`src/rtl/serial_sub.sv`:
```
// ---------------------------------------------------------------------------
// serial_sub
// Bit-serial unsigned subtractor. Captures parallel operands a and b on a
// start request and computes a-b one bit per clock, LSB first, through a
// single full-subtractor stage plus a borrow flip-flop. Each difference bit
// is streamed out on d_bit/d_valid. When the last bit is produced, the full
// parallel result and final borrow are registered on diff/bout and a
// one-cycle done pulse is raised.
//
// Parameters:
//   WIDTH   operand/result width in bits (>= 1)
//
// Ports:
//   clk      in   rising-edge clock
//   rst_n    in   asynchronous active-low reset
//   start    in   request, sampled only while idle
//   a        in   [WIDTH] minuend, captured at the accepting edge
//   b        in   [WIDTH] subtrahend, captured at the accepting edge
//   busy     out  high while bits are being computed
//   d_bit    out  current serial difference bit (LSB first)
//   d_valid  out  qualifies d_bit; high for exactly WIDTH cycles per run
//   diff     out  [WIDTH] parallel result, held until the next completion
//   bout     out  final borrow (1 when a < b unsigned), held with diff
//   done     out  one-cycle completion pulse, coincides with the MSB on d_bit
// ---------------------------------------------------------------------------
module serial_sub #(
  parameter int WIDTH = 8
) (
  input  logic             clk,
  input  logic             rst_n,
  input  logic             start,
  input  logic [WIDTH-1:0] a,
  input  logic [WIDTH-1:0] b,
  output logic             busy,
  output logic             d_bit,
  output logic             d_valid,
  output logic [WIDTH-1:0] diff,
  output logic             bout,
  output logic             done
);

  // Bit counter is kept at least one bit wide so WIDTH=1 still elaborates.
  localparam int CW = (WIDTH > 1) ? $clog2(WIDTH) : 1;
  localparam logic [CW-1:0] LAST_CNT = CW'(WIDTH - 1);

  localparam logic [1:0] IDLE = 2'b00;
  localparam logic [1:0] RUN  = 2'b01;
  localparam logic [1:0] DONE = 2'b10;

  logic [1:0]       state;
  logic [WIDTH-1:0] a_sr;
  logic [WIDTH-1:0] b_sr;
  logic [WIDTH-1:0] res_sr;
  logic             br;
  logic [CW-1:0]    cnt;

  logic             a0;
  logic             b0;
  logic             d;
  logic             br_next;
  logic [WIDTH-1:0] res_next;

  // Full-subtractor stage working on the current LSBs and the stored borrow.
  assign a0      = a_sr[0];
  assign b0      = b_sr[0];
  assign d       = a0 ^ b0 ^ br;
  assign br_next = (~a0 & b0) | (~(a0 ^ b0) & br);

  // New bit enters at the MSB so that after WIDTH shifts the first (LSB)
  // bit has walked down to position 0. Written as a shift of the
  // concatenation so that it needs no special case for WIDTH=1.
  assign res_next = WIDTH'({d, res_sr} >> 1);

  // Control FSM and datapath. Operands are only sampled in IDLE, so start
  // pulses during RUN or DONE have no effect on the in-flight result, and
  // diff/bout are only ever written at completion (or cleared by reset).
  always_ff @(posedge clk or negedge rst_n) begin
    if (!rst_n) begin
      state   <= IDLE;
      a_sr    <= '0;
      b_sr    <= '0;
      res_sr  <= '0;
      br      <= 1'b0;
      cnt     <= '0;
      busy    <= 1'b0;
      d_bit   <= 1'b0;
      d_valid <= 1'b0;
      diff    <= '0;
      bout    <= 1'b0;
      done    <= 1'b0;
    end else begin
      case (state)
        IDLE: begin
          if (start) begin
            a_sr  <= a;
            b_sr  <= b;
            br    <= 1'b0;
            cnt   <= '0;
            busy  <= 1'b1;
            state <= RUN;
          end
        end

        RUN: begin
          d_bit   <= d;
          d_valid <= 1'b1;
          a_sr    <= a_sr >> 1;
          b_sr    <= b_sr >> 1;
          res_sr  <= res_next;
          br      <= br_next;
          cnt     <= cnt + CW'(1);
          if (cnt == LAST_CNT) begin
            diff  <= res_next;
            bout  <= br_next;
            done  <= 1'b1;
            busy  <= 1'b0;
            state <= DONE;
          end
        end

        DONE: begin
          // MSB stays on d_bit for this one cycle alongside done.
          done    <= 1'b0;
          d_valid <= 1'b0;
          d_bit   <= 1'b0;
          state   <= IDLE;
        end

        default: begin
          busy    <= 1'b0;
          done    <= 1'b0;
          d_valid <= 1'b0;
          state   <= IDLE;
        end
      endcase
    end
  end

endmodule

```
`config.mk`:
```
export PLATFORM = asap7
export DESIGN_NAME = serial_sub
export DESIGN_NICKNAME = d
export VERILOG_FILES = /design/src/rtl/serial_sub.sv
export SDC_FILE = /design/constraint.sdc
export NUM_CORES = 1
export LEC_CHECK = 0
export BUFFER_PORTS_ARGS = -buffer_cell BUFx2_ASAP7_75t_R
export CORE_UTILIZATION = 52
export CORNER = TC
export DETAILED_ROUTE_END_ITERATION = 10
export GPL_TIMING_DRIVEN = 0
export PLACE_DENSITY = 0.81
export SLEW_MARGIN = 25
export SYNTH_ARGS = -nofsm -noshare
export SYNTH_HDL_FRONTEND = slang
export SYNTH_SLANG_ARGS = --single-unit
```
`constraint.sdc`:
```
# times in ps, capacitances in fF
create_clock -name clk -period 230 [get_ports clk]
set_input_delay 0 -clock clk [delete_from_list [all_inputs] [get_ports clk]]
set_output_delay 0 -clock clk [all_outputs]
set_load 3 [all_outputs]
```
`asap7_excerpts/config.mk`:
```
# Some lines of asap7/config.mk
# The design's config.mk overrides what is set with ?=.
export DONT_USE_CELLS          = *x1p*_ASAP7* *xp*_ASAP7*
export DONT_USE_CELLS          += SDF* ICG*
export PLACE_DENSITY ?= 0.60
export MIN_ROUTING_LAYER       ?= M2
export MIN_CLK_ROUTING_LAYER   ?= M4
export MAX_ROUTING_LAYER       ?= M7
```
`asap7_excerpts/tech.lef`:
```
# Some lines of asap7/lef/asap7_tech_1x_201209.lef
LAYER M2
  TYPE ROUTING ;
  DIRECTION HORIZONTAL ;
  WIDTH 0.018 ;
  PITCH 0.045 0.036 ;
END M2
LAYER M3
  TYPE ROUTING ;
  DIRECTION VERTICAL ;
  PITCH 0.036 ;
  WIDTH 0.018 ;
END M3
LAYER M4
  TYPE ROUTING ;
  DIRECTION HORIZONTAL ;
  PITCH 0.048 ;
  WIDTH 0.024 ;
END M4
LAYER M5
  TYPE ROUTING ;
  DIRECTION VERTICAL ;
  PITCH 0.048 ;
  WIDTH 0.024 ;
END M5
LAYER M6
  TYPE ROUTING ;
  DIRECTION HORIZONTAL ;
  PITCH 0.064 ;
  WIDTH 0.032 ;
END M6
LAYER M7
  TYPE ROUTING ;
  DIRECTION VERTICAL ;
  PITCH 0.064 ;
  WIDTH 0.032 ;
  TYPE ROUTING ;
  DIRECTION VERTICAL ;
END M7
# Some lines of asap7/lef/asap7sc7p5t_28_R_1x_220121a.lef
SITE asap7sc7p5t
  CLASS CORE ;
  SIZE 0.054 BY 0.270 ;
END asap7sc7p5t
```
`asap7_excerpts/setRC.tcl`:
```
# Some lines of asap7/setRC.tcl
# kohm/um and fF/um, for estimates until the routed wires are extracted.
set_layer_rc -layer M2 -resistance 4.62311E-02 -capacitance 1.84542E-01
set_layer_rc -layer M3 -resistance 3.63251E-02 -capacitance 1.53955E-01
set_layer_rc -layer M4 -resistance 2.03083E-02 -capacitance 1.89434E-01
set_layer_rc -layer M5 -resistance 1.93005E-02 -capacitance 1.71593E-01
set_layer_rc -layer M6 -resistance 1.18619E-02 -capacitance 1.76146E-01
set_layer_rc -layer M7 -resistance 1.25311E-02 -capacitance 1.47030E-01
set_wire_rc -signal -resistance 3.23151E-02 -capacitance 1.73323E-01
set_wire_rc -clock -resistance 5.13971E-02 -capacitance 1.44549E-01
```
`asap7_excerpts/cells.lib`:
```
/* An excerpt, not the whole library; the values are those that the flow read. It holds, for a
   selection of cell families, the type with the most total area after synthesis (run 1). It also
   covers part of the worst setup path after layout (run 1). Delay tables are given for some arcs of
   that path, cut to the rows and columns near its slews and loads. Of an arc's conditions, only
   those that set its delay on the path are kept. All files have the units and conditions of the
   first. Everything else is left out. */
/* asap7/lib/NLDM/asap7sc7p5t_AO_RVT_TT_nldm_211120.lib.gz */
library (asap7sc7p5t_AO_RVT_TT_nldm_211120) {
  delay_model : table_lookup;
  capacitive_load_unit (1,ff);
  leakage_power_unit : "1pW";
  time_unit : "1ps";
  voltage_unit : "1V";
  nom_temperature : 25;
  nom_voltage : 0.7;
  operating_conditions (PVT_0P7V_25C) {
    process : 1;
    temperature : 25;
    voltage : 0.7;
  }
  lu_table_template (delay_template_7x7_x1) {
    variable_1 : input_net_transition;
    variable_2 : total_output_net_capacitance;
  }
  cell (AO21x1_ASAP7_75t_R) {
    area : 0.08748;
    pin (Y) {
      direction : output;
      function : "(A1 * A2) + (B)";
      max_capacitance : 46.08;
      timing () {
        related_pin : "A1";
        timing_sense : positive_unate;
        timing_type : combinational;
        cell_rise (delay_template_7x7_x1) {
          index_1 ("10, 20");
          index_2 ("0.72, 1.44, 2.88");
          values ( \
            "17.9467, 21.2481, 27.2445", \
            "20.0007, 23.3056, 29.3142" \
          );
        }
      }
    }
    pin (A1) {
      direction : input;
      capacitance : 0.556025;
    }
    pin (A2) {
      direction : input;
      capacitance : 0.57002;
    }
    pin (B) {
      direction : input;
      capacitance : 0.570737;
    }
  }
  cell (AOI21x1_ASAP7_75t_R) {
    area : 0.11664;
    leakage_power () {
      value : 126.959;
    }
    pin (Y) {
      direction : output;
      function : "(!A1 * !B) + (!A2 * !B)";
      max_capacitance : 23.04;
    }
    pin (A1) {
      direction : input;
      capacitance : 1.11252;
    }
    pin (A2) {
      direction : input;
      capacitance : 0.963289;
    }
    pin (B) {
      direction : input;
      capacitance : 1.13437;
    }
  }
}
/* asap7/lib/NLDM/asap7sc7p5t_INVBUF_RVT_TT_nldm_220122.lib.gz */
library (asap7sc7p5t_INVBUF_RVT_TT_nldm_211120) {
  lu_table_template (delay_template_7x7_x1) {
    variable_1 : input_net_transition;
    variable_2 : total_output_net_capacitance;
  }
  cell (BUFx3_ASAP7_75t_R) {
    area : 0.08748;
    pin (Y) {
      direction : output;
      function : "A";
      max_capacitance : 92.16;
      timing () {
        related_pin : "A";
        timing_sense : positive_unate;
        timing_type : combinational;
        cell_rise (delay_template_7x7_x1) {
          index_1 ("40, 80, 160");
          index_2 ("1.44, 2.88, 5.76");
          values ( \
            "25.6271, 28.069, 32.3295", \
            "32.6833, 35.2581, 39.5581", \
            "41.9449, 44.8229, 49.3642" \
          );
        }
      }
    }
    pin (A) {
      direction : input;
      capacitance : 0.62959;
    }
  }
  cell (INVx2_ASAP7_75t_R) {
    area : 0.05832;
    pin (Y) {
      direction : output;
      function : "!A";
      max_capacitance : 92.16;
      timing () {
        related_pin : "A";
        timing_sense : negative_unate;
        timing_type : combinational;
        cell_rise (delay_template_7x7_x1) {
          index_1 ("10, 20, 40");
          index_2 ("1.44, 2.88, 5.76");
          values ( \
            "8.27935, 11.1874, 16.9408", \
            "11.0707, 14.8192, 20.7805", \
            "14.8689, 20.0835, 27.8112" \
          );
        }
      }
    }
    pin (A) {
      direction : input;
      capacitance : 1.19281;
    }
  }
}
/* asap7/lib/NLDM/asap7sc7p5t_OA_RVT_TT_nldm_211120.lib.gz */
library (asap7sc7p5t_OA_RVT_TT_nldm_211120) {
  cell (OA211x2_ASAP7_75t_R) {
    area : 0.11664;
    leakage_power () {
      value : 158.446;
    }
    pin (Y) {
      direction : output;
      function : "(A1 * B * C) + (A2 * B * C)";
      max_capacitance : 92.16;
    }
    pin (A1) {
      direction : input;
      capacitance : 0.488092;
    }
    pin (A2) {
      direction : input;
      capacitance : 0.516908;
    }
    pin (B) {
      direction : input;
      capacitance : 0.393812;
    }
    pin (C) {
      direction : input;
      capacitance : 0.404454;
    }
  }
}
/* asap7/lib/NLDM/asap7sc7p5t_SEQ_RVT_TT_nldm_220123.lib */
library (asap7sc7p5t_SEQ_RVT_TT_nldm_220123) {
  lu_table_template (delay_template_7x7) {
    variable_1 : input_net_transition;
    variable_2 : total_output_net_capacitance;
  }
  cell (DFFASRHQNx1_ASAP7_75t_R) {
    area : 0.37908;
    leakage_power () {
      value : 288.555;
    }
    pin (QN) {
      direction : output;
      function : "IQN";
      max_capacitance : 46.08;
      timing () {
        related_pin : "CLK";
        timing_sense : non_unate;
        timing_type : rising_edge;
        cell_fall (delay_template_7x7) {
          index_1 ("20, 40");
          index_2 ("0.72, 1.44, 2.88");
          values ( \
            "57.3852, 63.2169, 72.3062", \
            "63.0432, 68.8819, 77.9739" \
          );
        }
      }
    }
    pin (CLK) {
      direction : input;
      capacitance : 0.462899;
    }
    pin (D) {
      direction : input;
      capacitance : 0.561679;
    }
    pin (RESETN) {
      direction : input;
      capacitance : 0.73979;
    }
    pin (SETN) {
      direction : input;
      capacitance : 1.07945;
    }
    ff (IQN,IQNN) {
      clear : "!SETN";
      clocked_on : "CLK";
      next_state : "!D";
      preset : "!RESETN";
    }
  }
}
/* asap7/lib/NLDM/asap7sc7p5t_SIMPLE_RVT_TT_nldm_211120.lib.gz */
library (asap7sc7p5t_SIMPLE_RVT_TT_nldm_211120) {
  lu_table_template (delay_template_7x7_x1) {
    variable_1 : input_net_transition;
    variable_2 : total_output_net_capacitance;
  }
  cell (AND2x4_ASAP7_75t_R) {
    area : 0.1458;
    pin (Y) {
      direction : output;
      function : "(A * B)";
      max_capacitance : 184.32;
      timing () {
        related_pin : "A";
        timing_sense : positive_unate;
        timing_type : combinational;
        cell_rise (delay_template_7x7_x1) {
          index_1 ("10, 20");
          index_2 ("2.88, 5.76");
          values ( \
            "20.2724, 23.8726", \
            "22.5396, 26.1256" \
          );
        }
      }
    }
    pin (A) {
      direction : input;
      capacitance : 1.02282;
    }
    pin (B) {
      direction : input;
      capacitance : 0.986417;
    }
  }
  cell (FAx1_ASAP7_75t_R) {
    area : 0.20412;
    pin (CON) {
      direction : output;
      function : "(!A * !B) + (!A * !CI) + (!B * !CI)";
      max_capacitance : 46.08;
    }
    pin (SN) {
      direction : output;
      function : "(A * B * !CI) + (A * !B * CI) + (!A * B * CI) + (!A * !B * !CI)";
      max_capacitance : 46.08;
      timing () {
        related_pin : "CON";
        timing_sense : negative_unate;
        timing_type : combinational_rise;
        when : "(!A * !B * CI)";
        cell_rise (delay_template_7x7_x1) {
          index_1 ("20, 40, 80");
          index_2 ("0.72, 1.44");
          values ( \
            "16.4957, 20.8847", \
            "21.7195, 27.3014", \
            "28.6751, 36.5068" \
          );
        }
      }
    }
    pin (A) {
      direction : input;
      capacitance : 1.82696;
    }
    pin (B) {
      direction : input;
      capacitance : 1.99671;
    }
    pin (CI) {
      direction : input;
      capacitance : 1.49446;
    }
  }
}
```
Cells and area after synthesis (run 1), for the excerpt's cell types
- instances and area (cell ; count ; total area (µm²)):
    DFFASRHQNx1 ; 42 ; 15.921
    AOI21x1 ; 28 ; 3.266
    OA211x2 ; 14 ; 1.633
    AO21x1 ; 7 ; 0.612
    BUFx3 ; 4 ; 0.350
    FAx1 ; 1 ; 0.204
    INVx2 ; 1 ; 0.058
    other types (19) ; 100 ; 8.106
    all cells ; 197 ; 30.151

Cell delays on the worst setup path of the routed design (run 1)
Loads are pin plus wire capacitance. Wire resistance can move a delay away from a plain table lookup.
- path type: reg2reg
- launch clock arrival: 53.9 ps
- arcs (cell ; pins ; edge in and out ; wire delay to the input (ps) ; input transition (ps) ; fanout ; load (fF) ; cell delay (ps) ; arrival at the output (ps)):
    DFFASRHQNx1 ; CLK -> QN ; rise -> fall ; 0.0 ; 37.8 ; 2 ; 2.78 ; 76.5 ; 130.4
    INVx2 ; A -> Y ; fall -> rise ; 0.4 ; 38.0 ; 1 ; 2.11 ; 16.8 ; 147.6
    FAx1 ; B -> CON ; rise -> fall ; 0.2 ; 19.3 ; 2 ; 2.58 ; 31.2 ; 178.9
    FAx1 ; CON -> SN ; fall -> rise ; 0.0 ; 47.4 ; 1 ; 0.96 ; 25.0 ; 203.9
    BUFx3 ; A -> Y ; rise -> rise ; 0.1 ; 44.5 ; 3 ; 2.48 ; 28.2 ; 232.1
    AND2x4 ; A -> Y ; rise -> rise ; 0.1 ; 12.7 ; 1 ; 0.63 ; 18.1 ; 250.4
    AO21x1 ; B -> Y ; rise -> rise ; 0.0 ; 6.8 ; 1 ; 0.59 ; 13.8 ; 264.2
    AO21x1 ; A1 -> Y ; rise -> rise ; 0.0 ; 10.0 ; 1 ; 0.61 ; 17.4 ; 281.7
- arrival: 281.7 ps
- data required time: 268.6 ps
- slack: -13.1 ps

==> results of run 1 <==
[synth_stat cells]
cell	number
AND2x2	11
AND3x1	7
AO21x1	7
AO22x1	4
AO32x1	1
AOI21x1	28
BUFx12f	1
BUFx2	4
BUFx3	4
BUFx4f	2
BUFx6f	3
DFFASRHQNx1	42
FAx1	1
INVx1	33
INVx2	1
INVx5	1
NAND2x1	2
NOR2x1	1
OA211x2	14
OA21x2	6
OAI21x1	4
OAI22x1	1
OR2x2	2
OR3x1	15
OR4x1	1
TIEHIx1	1
[through the flow]
| stage | setup TNS [ps] | instances | hold WS [ps] | util | area, um^2 |
|---|---|---|---|---|---|
| floorplan | -8.08 | 238 | -21.2 | - | 32.1 |
| global placement | -156 | 323 | 41.1 | 0.652 | 35.9 |
| finish | -34.1 | 385 | -1.74 | 0.754 | 41.6 |
| detailed placement | -181 | 323 | 40.5 | 0.652 | 35.9 |
| global route | -142 | 385 | 5.88 | 0.754 | 41.6 |
| CTS | -127 | 380 | 7.07 | 0.744 | 41.0 |
[worst max-delay path, cell delays in order, from the launching register on]
cell	delay, ps
DFFASRHQNx1	76
INVx2	17
FAx1	56
BUFx3	28
AND2x4	18
AO21x1	14
AO21x1	17
[kinds of logic (layout without fill, tap and decap cells)]
family | after synthesis | after routing
compound gates | 65 | 65
fa+ha+maj | 1 | 1
buf+inv | 49 | 142
flops | 42 | 42
other cells | 1 | 42
simple gates | 39 | 39
[worst max-delay path by stage]
| stage | start | to | slack [ps] | cells after the start |
|---|---|---|---|---|
| floorplan | cnt[0] | diff[7] | -3 | 7 |
| global placement | state[0] | a_sr[1] | -14 | 6 |
| detailed placement | state[0] | a_sr[2] | -15 | 6 |
| CTS | cnt[0] | diff[7] | -13 | 7 |
| global route | br | d_bit | -17 | 6 |
| finish | br | d_bit | -13 | 6 |
[power groups by stage]
stage               registers, W  clock network [W]  logic [W]
floorplan               0.000449                  0   0.000522
global placement        0.000457                  0   0.000602
detailed placement      0.000460                  0   0.000609
CTS                     0.000446           0.000112   0.000677
global route            0.000454           0.000118   0.000751
finish                  0.000447           0.000112   0.000720
[metal layers]
metal	share of wire	routed length [um]	vias up
M7	0	0	-
M6	0	0	0
M5	0.047	28	0
M4	0.11	64	28
M3	0.51	304	137
M2	0.33	198	1242
M1	-	-	872
[layout make-up]
class                           count  area, um^2
Timing Repair Buffer               87        7.04
Buffer                             12        1.59
Sequential cell                    42        15.9
Fill cell                         251        13.5
Tie cell                           42        1.84
Clock inverter                      2       0.146
Multi-Input combinational cell    105        11.3
Tap cell                           54        1.57
Inverter                           35        1.63
Clock buffer                        6       0.539
[registers in the layout, indices dropped and copies added (netlist names), 2 cells and up]
signal / flops
b_sr: 8
a_sr: 8
cnt: 3
state: 2
diff: 8
res_sr: 7
[repair_timing]
action | in CTS | in global routing
hold buffers | 37 | 0
hold endpoints to repair | 59 | 0
setup buffers | 11 | 6
cloned | 1 | 1
resized for setup | 10 | 7
pin swaps | 3 | 6
endpoints found under the setup margin | 22 | 26
==> results.py, run 1 <==
metrics = {
    "status": {
        "status": "finished with violations",
        "violations": "hold timing, setup timing",
    },
    "timing": {
        "relSlewSlack": 0.404,
        "tightestPinTransition_ps": 191,
        "skew_ps": 5.65,
        "max_freq_mhz": 4110,
        "post-route-period-util": 1.06,
        "drv_slew": 0,
        "setup_viol": 13,
        "hold_viol_final": 1,
        "fin_crit_ps": 243,
        "fin_hold_ws_ps": -1.74,
        "rsz0062_at_grt": "true",
        "setup_ws_ps": -13.1,
    },
    "layout": {
        "area_delta_synth_final_pct": 37.9,
        "final_common_cell": "BUFx2",
        "antenna_cells": 0,
        "layout-drive-gt1-share": 0.435,
        "nets": 350,
        "final_cell_mix": "77 x BUFx2, 42 x DFFASRHQNx1, 42 x TIEHIx1",
    },
    "floorplan": {
        "coreArea_um2": 55.1,
        "die_w_um": 9.61,
        "die_h_um": 9.61,
        "row_count": 27,
        "die_area_um2": 92.4,
        "initial_core_util": 0.547,
        "ios": 32,
    },
    "critical_path": {
        "start_kind": "flop",
        "required_ps": 269,
        "r2r_start": "br",
        "r2r-end": "d_bit",
        "reg2reg_slack_ps": -13,
        "path_class": "flop to flop",
        "reg2reg_depth": 6,
        "worstPathMaxFanout": 3,
        "cp-end-kind": "flop",
        "arrival_ps": 282,
    },
    "worst_hold_path": {
        "worstHoldPathType": "input port to async pin",
    },
    "clocking": {
        "cts_num_sinks": 42,
        "cts-buffers-inserted": 5,
        "cts_tree": "done",
        "cts_root_buf": "BUFx2",
        "path_clk_slew_ps": 39,
        "clockBufferDepth": 2,
        "clock_latency_ps": 55,
        "cts_max_level": 2,
    },
    "routing": {
        "drt_iter0_markers": 44,
        "dr.pass1.iters": 3,
        "totalWireLength_um": 596,
        "viasPerCell": 5.92,
        "antenna_left": 0,
        "vias": 2279,
        "remaining_drc_errors": 0,
        "wl_per_cell_um": 1.55,
    },
    "synth": {
        "yosys.area.top_type": "DFFASRHQNx1",
        "synth_adder_area_share": 0.00677,
        "yosysTopAreaCellShare": 0.528,
        "yosys_register_bits": 42,
        "synth-seq-area-share": 0.528,
        "syn_area_um2": 30.2,
        "yosysWarnings": 1,
        "synth.avg_cell_area_um2": 0.153,
        "synthSimpleGateAreaFrac": 0.114,
        "netlist_top_cells_area": "DFFASRHQNx1 53%, AOI21x1 11%, OA211x2 5.4%, INVx1 4.8%, OR3x1 4.4%",
        "synth_compound_area_frac": 0.245,
        "synth_cells": 197,
        "synth_comb_area_leader": "compound AO/OA/AOI/OAI gates",
        "yosysUniqueCellTypes": 26,
        "synth-xor-area-share": 0,
    },
    "power_and_ir_drop": {
        "swShare": 0.377,
        "power_density_nw_per_um2": 30700,
        "power.switching_w": 0.000482,
        "ir_worst_vdd_v": 0.00711,
        "combPwrFrac": 0.563,
        "p_int_w": 0.000797,
        "p_leak_nw": 30.3,
        "p_seq_frac": 0.350,
        "power_w": 0.00128,
        "power_frac_clock": 0.087,
    },
    "global_routing": {
        "grt_pass1_vias": 2143,
        "top_usage_layer": "M2",
        "grt_max_degree": 43,
        "groute.usage.overall": 0.0835,
        "use_m4": 0.0269,
        "m3_usage": 0.170,
        "grt_util_m2": 0.181,
        "grt_overflow": 0,
        "grt_pass1_wl_um": 964,
    },
    "job": {
        "drv_cap": 0,
    },
    "place": {
        "gp_congestion": 0.531,
        "port_buffers": 31,
        "dp_hpwl_um": 360,
        "place_ws_ps": -15.1,
    },
}
Power figures use the tool's default switching activity.
==> run 2, diff against run 1 <==
--- a/config.mk
+++ b/config.mk
@@ -11,6 +11,7 @@
 export DETAILED_ROUTE_END_ITERATION = 10
 export GPL_TIMING_DRIVEN = 0
 export PLACE_DENSITY = 0.81
+export SKIP_LAST_GASP = 1
 export SLEW_MARGIN = 25
 export SYNTH_ARGS = -nofsm -noshare
 export SYNTH_HDL_FRONTEND = slang
==> run 2 against run 1 <==
The run still ends with hold timing, setup timing unresolved. Non-clock buffer count unchanged. Global-route usage unchanged. Sequential share of layout area unchanged. Fmax unchanged.
==> results.py, run 2 (synthesis results as in run 1) <==
metrics = {
    "critical_path": {
        "worstSetupEndpoint": "d_bit",
        "reg2reg_slack_ps": -13,
        "cp-end-kind": "flop",
        "cpMostUsedCell": "AO21x1",
        "required_ps": 269,
        "crit_chain": "INVx2 -> FAx1 -> BUFx3 -> AND2x4 -> AO21x1 -> AO21x1",
        "worstPathMaxFanout": 3,
        "path_class": "flop to flop",
        "start_kind": "flop",
        "r2r-end": "d_bit",
        "r2r_start": "br",
        "arrival_ps": 282,
        "reg2reg_depth": 6,
        "worst_path_max_delay_cell": "DFFASRHQNx1",
        "max_stage_delay_ps": 76,
        "critPathLaunch": "br",
    },
    "timing": {
        "setup-tns-final_ps": -34.1,
        "skew_ps": 5.65,
        "drv_slew": 0,
        "relSlewSlack": 0.404,
        "setup_ws_ps": -13.1,
        "max_freq_mhz": 4110,
        "rsz0062_at_grt": "true",
        "post-route-period-util": 1.06,
        "fin_crit_ps": 243,
        "fin_hold_ws_ps": -1.74,
        "setup_viol": 13,
        "tightestPinTransition_ps": 191,
        "hold_viol_final": 1,
    },
    "routing": {
        "viasPerCell": 5.92,
        "wl_per_cell_um": 1.55,
        "remaining_drc_errors": 0,
        "drt_iter0_markers": 44,
        "dr.pass1.iters": 3,
        "antenna_left": 0,
        "vias": 2279,
        "totalWireLength_um": 596,
    },
    "clocking": {
        "cts_root_buf": "BUFx2",
        "path_clk_slew_ps": 39,
        "cts_num_sinks": 42,
        "cts-buffers-inserted": 5,
        "clockBufferDepth": 2,
        "clock_latency_ps": 55,
        "cts_max_level": 2,
        "cts_tree": "done",
    },
    "power_and_ir_drop": {
        "power_density_nw_per_um2": 30700,
        "ir_worst_vdd_v": 0.00711,
        "p_leak_nw": 30.3,
    },
    "layout": {
        "final_area_um2": 41.6,
        "nets": 350,
        "antenna_cells": 0,
        "final_common_cell": "BUFx2",
        "final_cell_mix": "77 x BUFx2, 42 x DFFASRHQNx1, 42 x TIEHIx1",
        "finalNonFillerCells": 385,
        "layout-drive-gt1-share": 0.435,
        "area_delta_synth_final_pct": 37.9,
        "top_regs": "a_sr x8, b_sr x8, diff x8",
    },
    "floorplan": {
        "initial_core_util": 0.547,
        "die_area_um2": 92.4,
        "coreArea_um2": 55.1,
        "row_count": 27,
        "die_w_um": 9.61,
        "ios": 32,
        "die_h_um": 9.61,
    },
    "place": {
        "place_area_um2": 35.9,
        "port_buffers": 31,
        "dp.cells": 323,
        "dp_hpwl_um": 360,
        "gp_congestion": 0.531,
    },
    "global_routing": {
        "grt_pass1_wl_um": 964,
        "groute.usage.overall": 0.0835,
        "grt_util_m2": 0.181,
        "top_usage_layer": "M2",
        "grt_max_degree": 43,
        "grt_pass1_vias": 2145,
        "use_m4": 0.0269,
        "grt_overflow": 0,
        "m3_usage": 0.170,
    },
    "job": {
        "drv_cap": 0,
    },
    "status": {
        "violations": "hold timing, setup timing",
        "status": "finished with violations",
    },
    "worst_hold_path": {
        "worstHoldPathType": "input port to async pin",
    },
}
run 2: cell counts in the layout (fill, tap and decap cells not counted):
Identical to the previous run, type by type.
run 2: layout make-up:
class                   count  area, um^2
flip-flops and latches     42        15.9
fillers                   251        13.5
multi-input cells         105        11.3
repair buffers             87        7.04
tie cells                  42        1.84
inverters                  35        1.63
plain buffers              12        1.59
well taps                  54        1.57
clock buffers               6       0.539
clock inverters             2       0.146
run 2: repair_timing:
| item | in CTS | in global routing |
|---|---|---|
| setup buffers | 11 | 6 |
| setup endpoints to repair | 22 | 26 |
| hold endpoints to repair | 59 | 0 |
| pin swaps | 3 | 6 |
| hold buffers | 37 | 0 |
| gates cloned | 1 | 1 |
| gates resized for setup | 10 | 7 |
run 2: how the worst min path moves through the flow:
stage,startpoint,end,depth (start not counted)
after floorplan,rst_n,a_sr[0],0
after global placement,rst_n,d_valid,1
after detailed placement,rst_n,res_sr[4],1
after CTS,rst_n,res_sr[4],3
after global routing,rst_n,res_sr[4],3
final,rst_n,res_sr[4],3
run 2: metrics by stage:
stage	utilization	setup slack (ps)	power, W
global placement	0.652	-13.9	0.00106
floorplan	-	-3.31	0.000971
detailed placement	0.652	-15.1	0.00107
global route	0.754	-16.8	0.00132
CTS	0.744	-13.1	0.00124
finish	0.754	-13.1	0.00128
run 2: power by group:
group | leakage, nW | switching [W] | total, W | internal [W]
logic | 22.1 | 0.000335 | 0.000720 | 0.000385
clock network | 0.733 | 0.0000712 | 0.000112 | 0.0000404
registers | 7.53 | 0.0000758 | 0.000447 | 0.000372
total | 30.3 | 0.000482 | 0.00128 | 0.000797
run 2: per-layer routing:
metal / part of all wire / wire length (um) / vias to the layer above
M1: - / - / 872
M2: 0.33 / 198 / 1242
M3: 0.51 / 304 / 137
M4: 0.11 / 64 / 28
M5: 0.047 / 28 / 0
M6: 0 / 0 / 0
M7: 0 / 0 / -
run 2: critical path, delay by kind of cell, from the launching register on:
kind                       cells  cell delay (ps)
DFF                            1               76
buffers and inverters          2               45
AOI/OAI and AO/OA              2               31
adders and majority gates      1               56
and+or+nand+nor                1               18
==> run 3, diff against run 2 <==
==> config.mk (replaced) <==
export PLATFORM = asap7
export DESIGN_NAME = serial_sub
export DESIGN_NICKNAME = d
export VERILOG_FILES = /design/src/rtl/serial_sub.sv
export SDC_FILE = /design/constraint.sdc
export NUM_CORES = 1
export LEC_CHECK = 0
export ABC_AREA = 1
export BUFFER_PORTS_ARGS = -buffer_cell BUFx2_ASAP7_75t_R
export CORE_UTILIZATION = 53
export CORNER = TC
export DETAILED_ROUTE_END_ITERATION = 10
export GPL_TIMING_DRIVEN = 0
export PLACE_DENSITY = 0.82
export SKIP_LAST_GASP = 1
export SYNTH_ARGS = -nofsm -noshare
export SYNTH_HDL_FRONTEND = slang
export SYNTH_SLANG_ARGS = --single-unit
==> run 3 against run 2 <==
The flow now finishes without violations. Clock skew fell by 0.55 ps. Largest power group unchanged. Critical endpoint is now cnt[0]. Sequential cell count did not move. Hold slack improved by 2.5 ps. Die area rose by 8.6%. Via count rose by 3.2%. Highest routed layer unchanged.
==> results.py, run 3 <==
metrics = {
    "synth": {
        "yosysUniqueCellTypes": 23,
        "yosys.area.top_type": "DFFASRHQNx1",
        "yosys_register_bits": 42,
        "synth.avg_cell_area_um2": 0.140,
        "async_flop_share": 1.00,
        "synth-seq-area-share": 0.467,
        "syn_area_um2": 34.1,
        "netlist_top_cells_area": "DFFASRHQNx1 47%, OAI21x1 13%, INVx1 7.3%, NOR2x1 5.9%, AOI21x1 5.8%",
        "yosysTopAreaCellShare": 0.467,
        "ys.flop_type": "DFFASRHQNx1",
        "synth_cells": 243,
        "yosysWarnings": 1,
        "netlist_top_cells_count": "57 x INVx1, 42 x DFFASRHQNx1, 38 x OAI21x1, 23 x NOR2x1, 17 x AOI21x1",
        "yosysMostFrequentCell": "INVx1",
    },
    "place": {
        "dp_hpwl_um": 397,
        "gp_congestion": 0.522,
        "port_buffers": 31,
    },
    "routing": {
        "dr.pass1.iters": 3,
        "viasPerCell": 5.44,
        "highest_layer": "M5",
        "drt_iter0_markers": 37,
        "remaining_drc_errors": 0,
        "wl_per_cell_um": 1.34,
        "wl_m3_um": 312,
        "antenna_left": 0,
        "dr_wl_m4_um": 41,
        "wl_m2_um": 211,
        "totalWireLength_um": 579,
        "vias": 2352,
    },
    "clocking": {
        "clock_latency_ps": 56,
        "cts_tree": "done",
        "cts_max_level": 2,
        "cts-buffers-inserted": 5,
        "clockBufferDepth": 2,
        "cts_num_sinks": 42,
        "path_clk_slew_ps": 39,
        "cts_root_buf": "BUFx2",
    },
    "timing": {
        "hold_viol_final": 0,
        "rsz0062_at_grt": "false",
        "max_freq_mhz": 4490,
        "relSlewSlack": 0.414,
        "fin_crit_ps": 223,
        "tightestPinTransition_ps": 187,
        "setup_viol": 0,
        "skew_ps": 5.10,
        "post-route-period-util": 0.969,
        "setup-tns-final_ps": 0,
        "drv_slew": 0,
    },
    "job": {
        "drv_cap": 0,
    },
    "floorplan": {
        "ios": 32,
        "initial_core_util": 0.545,
        "row_count": 29,
        "die_area_um2": 100,
        "coreArea_um2": 62.6,
        "die_h_um": 10.0,
        "die_w_um": 10.0,
    },
    "critical_path": {
        "start_kind": "flop",
        "max_stage_delay_ps": 67,
        "path_class": "flop to flop",
        "cp-end-kind": "flop",
        "required_ps": 271,
        "worstPathMaxFanout": 10,
        "worst_path_max_delay_cell": "DFFASRHQNx1",
        "crit_chain": "BUFx6f -> INVx2 -> NAND2x2 -> BUFx3 -> NAND2x1 -> OA21x2",
        "path_buf_inv": 3,
        "path_delay_family": "buffers and inverters",
        "arrival_ps": 264,
    },
    "power_and_ir_drop": {
        "power_density_nw_per_um2": 27200,
        "p_leak_nw": 29.4,
        "ir_worst_vdd_v": 0.00620,
    },
    "global_routing": {
        "grt_overflow": 0,
        "grt_max_degree": 43,
        "grt_pass1_vias": 2278,
        "groute.usage.overall": 0.0764,
        "grt_pass1_wl_um": 991,
    },
    "layout": {
        "nets": 393,
        "layout-drive-gt1-share": 0.305,
        "fillers": 322,
        "final_common_cell": "BUFx2",
        "multi_input_area_um2": 14.0,
        "final_cell_mix": "79 x BUFx2, 57 x INVx1, 42 x DFFASRHQNx1, 42 x TIEHIx1, 38 x OAI21x1",
        "area_delta_synth_final_pct": 30.5,
        "seqCellArea_um2": 15.9,
        "antenna_cells": 0,
        "top_regs": "a_sr x8, b_sr x8, diff x8",
        "fin_util": 0.711,
    },
    "worst_hold_path": {
        "worstHoldPathType": "input port to async pin",
    },
    "status": {
        "status": "complete, no violations",
    },
}
run 3: cell types whose count changed after synthesis, sizes merged, moves of 4 or more:
cell / before / now
AND2: 11 / 1
NAND3: 0 / 9
NOR2: 1 / 23
AOI21: 28 / 17
NAND2: 2 / 17
AND3: 7 / 1
OAI21: 4 / 38
OR3: 15 / 0
OA21: 6 / 1
OA211: 14 / 0
INV: 35 / 60
AO22: 4 / 0
OAI22: 1 / 5
run 3: stage by stage:
| step | total power, W | setup slack, ps | cells | cell area (um^2) | hold slack (ps) |
|---|---|---|---|---|---|
| after global routing | 0.00126 | 0.250 | 432 | 44.5 | 1.36 |
| after global placement | 0.00105 | 9.25 | 373 | 39.8 | 20.7 |
| after detailed placement | 0.00106 | 4.75 | 373 | 39.8 | 21.0 |
| after CTS | 0.00118 | 3.45 | 421 | 43.4 | 0.0366 |
| after floorplan | 0.000964 | 23.4 | 284 | 35.9 | -21.2 |
| final | 0.00121 | 7.15 | 432 | 44.5 | 0.774 |
run 3: cells by family after synthesis:
kind of cell / Yosys count / share of synthesized area
AOI/OAI and AO/OA: 70 / 0.236
xor gates and xnor gates: 2 / 0.00941
adders and majority gates: 1 / 0.00599
buffers and inverters: 75 / 0.124
DFF: 42 / 0.467
other: 1 / 0.00128
and+or+nand+nor: 52 / 0.156
run 3: per-layer routing:
layer | global-route usage | vias up
M1 | - | 954
M7 | 0 | -
M3 | 0.166 | 81
M6 | 0 | 0
M4 | 0.0257 | 19
M2 | 0.157 | 1298
M5 | 0.0230 | 0
run 3: worst reg2reg max path, stage delays in order (launching register included):
cell and delay, ps:
DFFASRHQNx1 67, BUFx6f 28, INVx2 17, NAND2x2 18, BUFx3 36, NAND2x1 20, OA21x2 23
run 3: area by class of cell:
cell class / count / area share
sequential: 42 / 0.358
tie: 42 / 0.0413
tap: 58 / 0.0380
clock buffer: 6 / 0.00983
timing repair buffer: 82 / 0.140
multi-input combinational: 125 / 0.314
clock inverter: 2 / 0.00360
inverter: 60 / 0.0606
buffer: 15 / 0.0357
run 3: where the power goes:
| group | leakage [nW] | switching [W] | internal, W |
|---|---|---|---|
| registers | 7.31 | 0.0000399 | 0.000349 |
| logic | 21.5 | 0.000432 | 0.000288 |
| clock network | 0.588 | 0.0000721 | 0.0000304 |
run 3: repair_timing:
action / in CTS / in global routing
setup endpoints to repair: 2 / 17
pin swaps: 1 / 0
cloned: 0 / 1
resized for setup: 0 / 4
setup buffers: 1 / 10
hold buffers: 39 / 0
endpoints found under the hold margin: 60 / 0
run 3: final timing paths:
path / start / end / slack (ps) / cells after the start
max in group asynchronous: rst_n / a_sr[4] / 185 / 3
max reg2reg: state[0] / cnt[0] / 7 / 6
min in group clk: a[6] / a_sr[6] / 3 / 7
min reg2reg: br / br / 53 / 1
max: state[0] / cnt[0] / 7 / 6
min: rst_n / diff[2] / 0.8 / 3
